### config.mk
export PLATFORM = ihp-sg13g2
export DESIGN_NAME = top_datapath
export DESIGN_NICKNAME = d
export VERILOG_FILES = /design/src/rtl/top_datapath_pkg.sv /design/src/rtl/top_datapath_regfile.sv /design/src/rtl/top_datapath.sv
export SDC_FILE = /design/constraint.sdc
export NUM_CORES = 2
export LEC_CHECK = 0
export BUFFER_PORTS_ARGS = -buffer_cell sg13g2_buf_2
export CAP_MARGIN = 20
export CORE_MARGIN = 25
export CORE_UTILIZATION = 43
export DETAILED_ROUTE_END_ITERATION = 10
export GPL_ROUTABILITY_DRIVEN = 0
export PLACE_DENSITY = 0.63
export SYNTH_ARGS = -nofsm -noshare
export SYNTH_HDL_FRONTEND = slang
export SYNTH_SLANG_ARGS = --single-unit
### constraint.sdc
create_clock -name clk -period 7.3 [get_ports clk]
set_input_delay 1.095 -clock clk [delete_from_list [all_inputs] [get_ports clk]]
set_output_delay 1.095 -clock clk [all_outputs]
set_load 0.01 [all_outputs]
### src/rtl/top_datapath_pkg.sv
// Shared widths and depth constants for the top_datapath block.
// The register file, MAC and divider all size their state from these values.
package top_datapath_pkg;

  localparam int ADDR_W = 6;
  localparam int DATA_W = 32;
  localparam int MUL_W  = 16;
  localparam int ACC_W  = 64;
  localparam int CNT_W  = 7;
  localparam int DEPTH  = 1 << ADDR_W;
  localparam int PROD_W = DATA_W + MUL_W;

endpackage

### src/rtl/top_datapath_regfile.sv
// 64x32 register file: one write port, one registered write-first read port,
// reset clear of every word, and a registered read/write collision flag.
module top_regfile
  import top_datapath_pkg::*;
(
  input  logic              clk,
  input  logic              reset,
  input  logic              we_i,
  input  logic [ADDR_W-1:0] waddr_i,
  input  logic [ADDR_W-1:0] raddr_i,
  input  logic [DATA_W-1:0] wdata_i,
  output logic [DATA_W-1:0] rdata_o,
  output logic              collide_o
);

  logic [DATA_W-1:0] mem_q [DEPTH];
  logic [DATA_W-1:0] rdata_q, rdata_d;
  logic              collide_q, collide_d;

  // A same-address write bypasses the array so the read sees the new word.
  always_comb begin
    collide_d = we_i && (waddr_i == raddr_i);
    rdata_d   = collide_d ? wdata_i : mem_q[raddr_i];
  end

  always_ff @(posedge clk) begin
    if (reset) begin
      for (int i = 0; i < DEPTH; i++) begin
        mem_q[i] <= '0;
      end
      rdata_q   <= '0;
      collide_q <= 1'b0;
    end else begin
      if (we_i) begin
        mem_q[waddr_i] <= wdata_i;
      end
      rdata_q   <= rdata_d;
      collide_q <= collide_d;
    end
  end

  assign rdata_o   = rdata_q;
  assign collide_o = collide_q;

endmodule

### src/rtl/top_datapath.sv
// Leaf datapath: register file, 64-bit multiply-accumulate with sticky
// overflow, and a programmable terminal-count divider. All outputs registered.
module top_datapath
  import top_datapath_pkg::*;
(
  input  logic              clk,
  input  logic              reset,
  input  logic [ADDR_W-1:0] in1,
  input  logic [ADDR_W-1:0] in2,
  input  logic              h2,
  input  logic              f9,
  input  logic              jk,
  input  logic              j99,
  input  logic [DATA_W-1:0] bus_A,
  input  logic [CNT_W-1:0]  clk_T,
  input  logic [MUL_W-1:0]  module_Bus_B,
  output logic              wrr_898,
  output logic              jjh,
  output logic [ACC_W-1:0]  d877,
  output logic [DATA_W-1:0] data_rd_T,
  output logic              f459_87_
);

  top_regfile u_regfile (
    .clk       (clk),
    .reset     (reset),
    .we_i      (h2),
    .waddr_i   (in1),
    .raddr_i   (in2),
    .wdata_i   (bus_A),
    .rdata_o   (data_rd_T),
    .collide_o (f459_87_)
  );

  logic [PROD_W-1:0] product;
  logic [ACC_W:0]    sum;
  logic [ACC_W-1:0]  acc_q, acc_d;
  logic              ovf_q, ovf_d;

  assign product = {{(PROD_W-DATA_W){1'b0}}, bus_A} * {{(PROD_W-MUL_W){1'b0}}, module_Bus_B};
  // One extra bit on the adder captures the carry out of bit 63.
  assign sum     = {1'b0, acc_q} + {{(ACC_W+1-PROD_W){1'b0}}, product};

  always_comb begin
    acc_d = acc_q;
    ovf_d = ovf_q;
    if (jk) begin
      acc_d = '0;
      ovf_d = 1'b0;
    end else if (f9) begin
      acc_d = sum[ACC_W-1:0];
      ovf_d = ovf_q | sum[ACC_W];
    end
  end

  logic [CNT_W-1:0] cnt_q, cnt_d;
  logic             tick_q, tick_d;

  // Counter wraps naturally at 2**CNT_W, so lowering clk_T below the
  // current count costs a full wrap before the next terminal count.
  always_comb begin
    cnt_d  = cnt_q;
    tick_d = 1'b0;
    if (j99) begin
      if (cnt_q == clk_T) begin
        cnt_d  = '0;
        tick_d = 1'b1;
      end else begin
        cnt_d  = cnt_q + CNT_W'(1);
      end
    end
  end

  always_ff @(posedge clk) begin
    if (reset) begin
      acc_q  <= '0;
      ovf_q  <= 1'b0;
      cnt_q  <= '0;
      tick_q <= 1'b0;
    end else begin
      acc_q  <= acc_d;
      ovf_q  <= ovf_d;
      cnt_q  <= cnt_d;
      tick_q <= tick_d;
    end
  end

  assign d877    = acc_q;
  assign jjh     = ovf_q;
  assign wrr_898 = tick_q;

endmodule

==> results.json <==
{
  "max-vdd-ir-drop_v": 0.0306,
  "crit_path_top_delay_cell": "a221oi_1",
  "run_status": "complete, but fails checks",
  "grt_usage_pct": 10.6,
  "cp_max_fo": 8,
  "crit_path_frequent_cell": "buf_1",
  "clock_latency_ns": 0.48,
  "clockBufferDepth": 4,
  "netlist_instances": 15200,
  "fmax_mhz": 150,
  "cts_tree": "done",
  "final.fill_count": 31800,
  "hold_class": "reg -> reg",
  "layout.cells.non_filler": 18000,
  "drt_iter0_markers": 6156,
  "cts_hold_buffers": 0,
  "synth_flop_cell": "dfrbpq_1",
  "multi_input_area_um2": 118000,
  "cp.arrival_ns": 7.03,
  "die-area_um2": 635000,
  "cpPeakStageDelay_ns": 0.27,
  "path_clk_slew_ns": 0.02,
  "antenna_found_initial": 17,
  "drv_fanout": 5,
  "drc": 0,
  "slew_violations": 0,
  "violations": "fanout limit",
  "dp_cells": 17600,
  "area.sequential_um2": 106000,
  "grt_pass1_vias": 106000,
  "power_frac_clock_pct": 30.6,
  "taps": 0,
  "synth_area_per_cell_um2": 15.8,
  "p_int_uw": 28000,
  "htreeDepth": 6,
  "tightestPinTransition_ns": 1.31,
  "vias_per_cell": 6.05,
  "worstSetupEndpointType": "flop",
  "p_sw_share_pct": 26.2,
  "setup-tns-final_ns": 0,
  "place_hpwl_um": 427000,
  "io_buffers": 171,
  "die_w_um": 797,
  "cts-root-buf": "buf_16",
  "vias": 109000,
  "drive_gt1_share_pct": 3.58,
  "finalWirelength_um": 542000,
  "ys_warn_count": 1,
  "overflow": 0,
  "die_h_um": 797,
  "critPathRequiredTime_ns": 7.66,
  "p_leak_uw": 19.0,
  "postCtsSetupRepairBufs": 0,
  "rows": 197,
  "cts_made_buffers": 339,
  "pwr_density_cell_nw_per_um2": 140,
  "postRouteAntennaNets": 0,
  "path_class": "in -> reg",
  "period_share_pct": 91.3,
  "ioPinCount": 172,
  "period_needed_ns": 6.67,
  "whs_ns": 0.293,
  "p_seq_share_pct": 42.7,
  "max_cap_viol_count": 0,
  "core_area_um2": 556000,
  "cts_sinks": 2154,
  "nets": 18000,
  "grt_pass1_wl_um": 798000,
  "syn_area_um2": 240000,
  "synth.yosys.seq_area_share_pct": 44.0,
  "grt_setup_unrepaired": "false",
  "finalHoldViolations": 0,
  "fin_skew_ns": 0.0212,
  "combPwrFrac_pct": 26.7,
  "avgRoutedWirePerCell_um": 30.2,
  "cts_resized": 0,
  "grt_max_degree": 17,
  "synth-seq-cells": 2154,
  "firstDrtPassIters": 5,
  "start_util_pct": 43.2,
  "cp-start-kind": "input pin",
  "power_switching_uw": 9970,
  "slew_headroom_pct": 47.7,
  "setup_viol": 0,
  "post_synth_num_cell_types": 41,
  "synthToLayoutAreaGrowth_pct": 13.5
}
[critical path: cells and delay by family]
kind | cells | cell delay (ns)
compound gates | 12 | 2.00
xor+xnor | 5 | 0.87
buf+inv | 8 | 1.51
simple gates | 10 | 1.55
[path summary, 6_finish.rpt]
kind | to | from | slack, ns | cells after the start
worst min-delay path | u_regfile.mem_q[14][24] | u_regfile.mem_q[14][24] | 0.29 | 2
worst min register to register | u_regfile.mem_q[14][24] | u_regfile.mem_q[14][24] | 0.29 | 2
worst max register to register | d877[57] | d877[10] | 1.56 | 29
worst max-delay path | d877[57] | module_Bus_B[5] | 0.63 | 35
[sequential cells by signal, summed over array words and instances, names as in the netlist]
register / flops
u_regfile.collide_o: 1
jjh: 1
u_regfile.mem_q: 2048
wrr_898: 1
d877: 64
cnt_q: 7
u_regfile.rdata_o: 32
[cells in the final DEF, fill, tap and decap left out, types with 326 or more instances in the layout]
cell type  Yosys  final
a21oi_1      326    326
buf_16        16    389
nand2_1     4973   4973
mux4_1       655    655
tiehi          1   2154
buf_1       1487   1785
dfrbpq_1    2154   2154
o21ai_1     2540   2540
nor2_1       468    468
xnor2_1      762    762
[cell usage after synthesis (all sizes together) (118+ instances only)]
cell type	n	area (µm²)
dfrbpq	2154	106000
nand2	4992	36300
or2	137	1240
inv	118	642
o21ai	2540	23000
buf	1764	15600
and2	138	1250
mux4	655	25000
a21oi	336	3100
nand4	119	1300
xor2	235	3410
xnor2	762	11100
a22oi	123	1330
nor2	480	3530
[power groups by stage]
| stage | clock network (µW) | registers (µW) | logic, µW |
|---|---|---|---|
| global placement | 0 | 16400 | 9980 |
| floorplan | 0 | 16300 | 8980 |
| finish | 11700 | 16200 | 10200 |
| CTS | 11700 | 16200 | 10100 |
| global route | 12100 | 16200 | 11300 |
| detailed placement | 0 | 16400 | 10000 |
[kinds of logic (layout without fill, tap and decap cells)]
logic type      after synthesis  in the layout  synth area share (%)
compound gates             3151           3151                  12.3
xor+xnor                    997            997                  6.03
buf+inv                    1882           2489                  6.79
flops                      2154           2154                  44.0
mux                         691            691                  10.7
other cells                   1           2155               0.00303
simple gates               6341           6341                  20.2
[layout make-up]
cell class | instances | share of cell area [%]
diodes | 1 | 0.00200
inverters | 118 | 0.236
repair buffers | 1979 | 5.41
clock buffers | 390 | 6.49
tie cells | 2154 | 5.74
multi-input cells | 11200 | 43.4
clock inverters | 2 | 0.00467
flip-flops and latches | 2154 | 38.8
[through the flow]
stage	utilization [%]	power [µW]	cell area, µm²	setup WS, ns
after floorplan	-	25300	255000	1.90
after global placement	45.8	26300	255000	0.289
after detailed placement	45.8	26400	255000	0.204
after CTS	49.0	38000	272000	0.892
after global routing	49.0	39600	272000	0.349
final	49.0	38000	272000	0.632
[per-layer routing]
metal	track usage (%)	wire [µm]	vias to the layer above
Metal2	25.7	282000	49900
Metal5	0.0943	1490	-
Metal4	0.308	22000	30
Metal3	17.0	237000	2539
Metal1	-	-	56300
No activity file was read; power rests on OpenSTA's default activity.
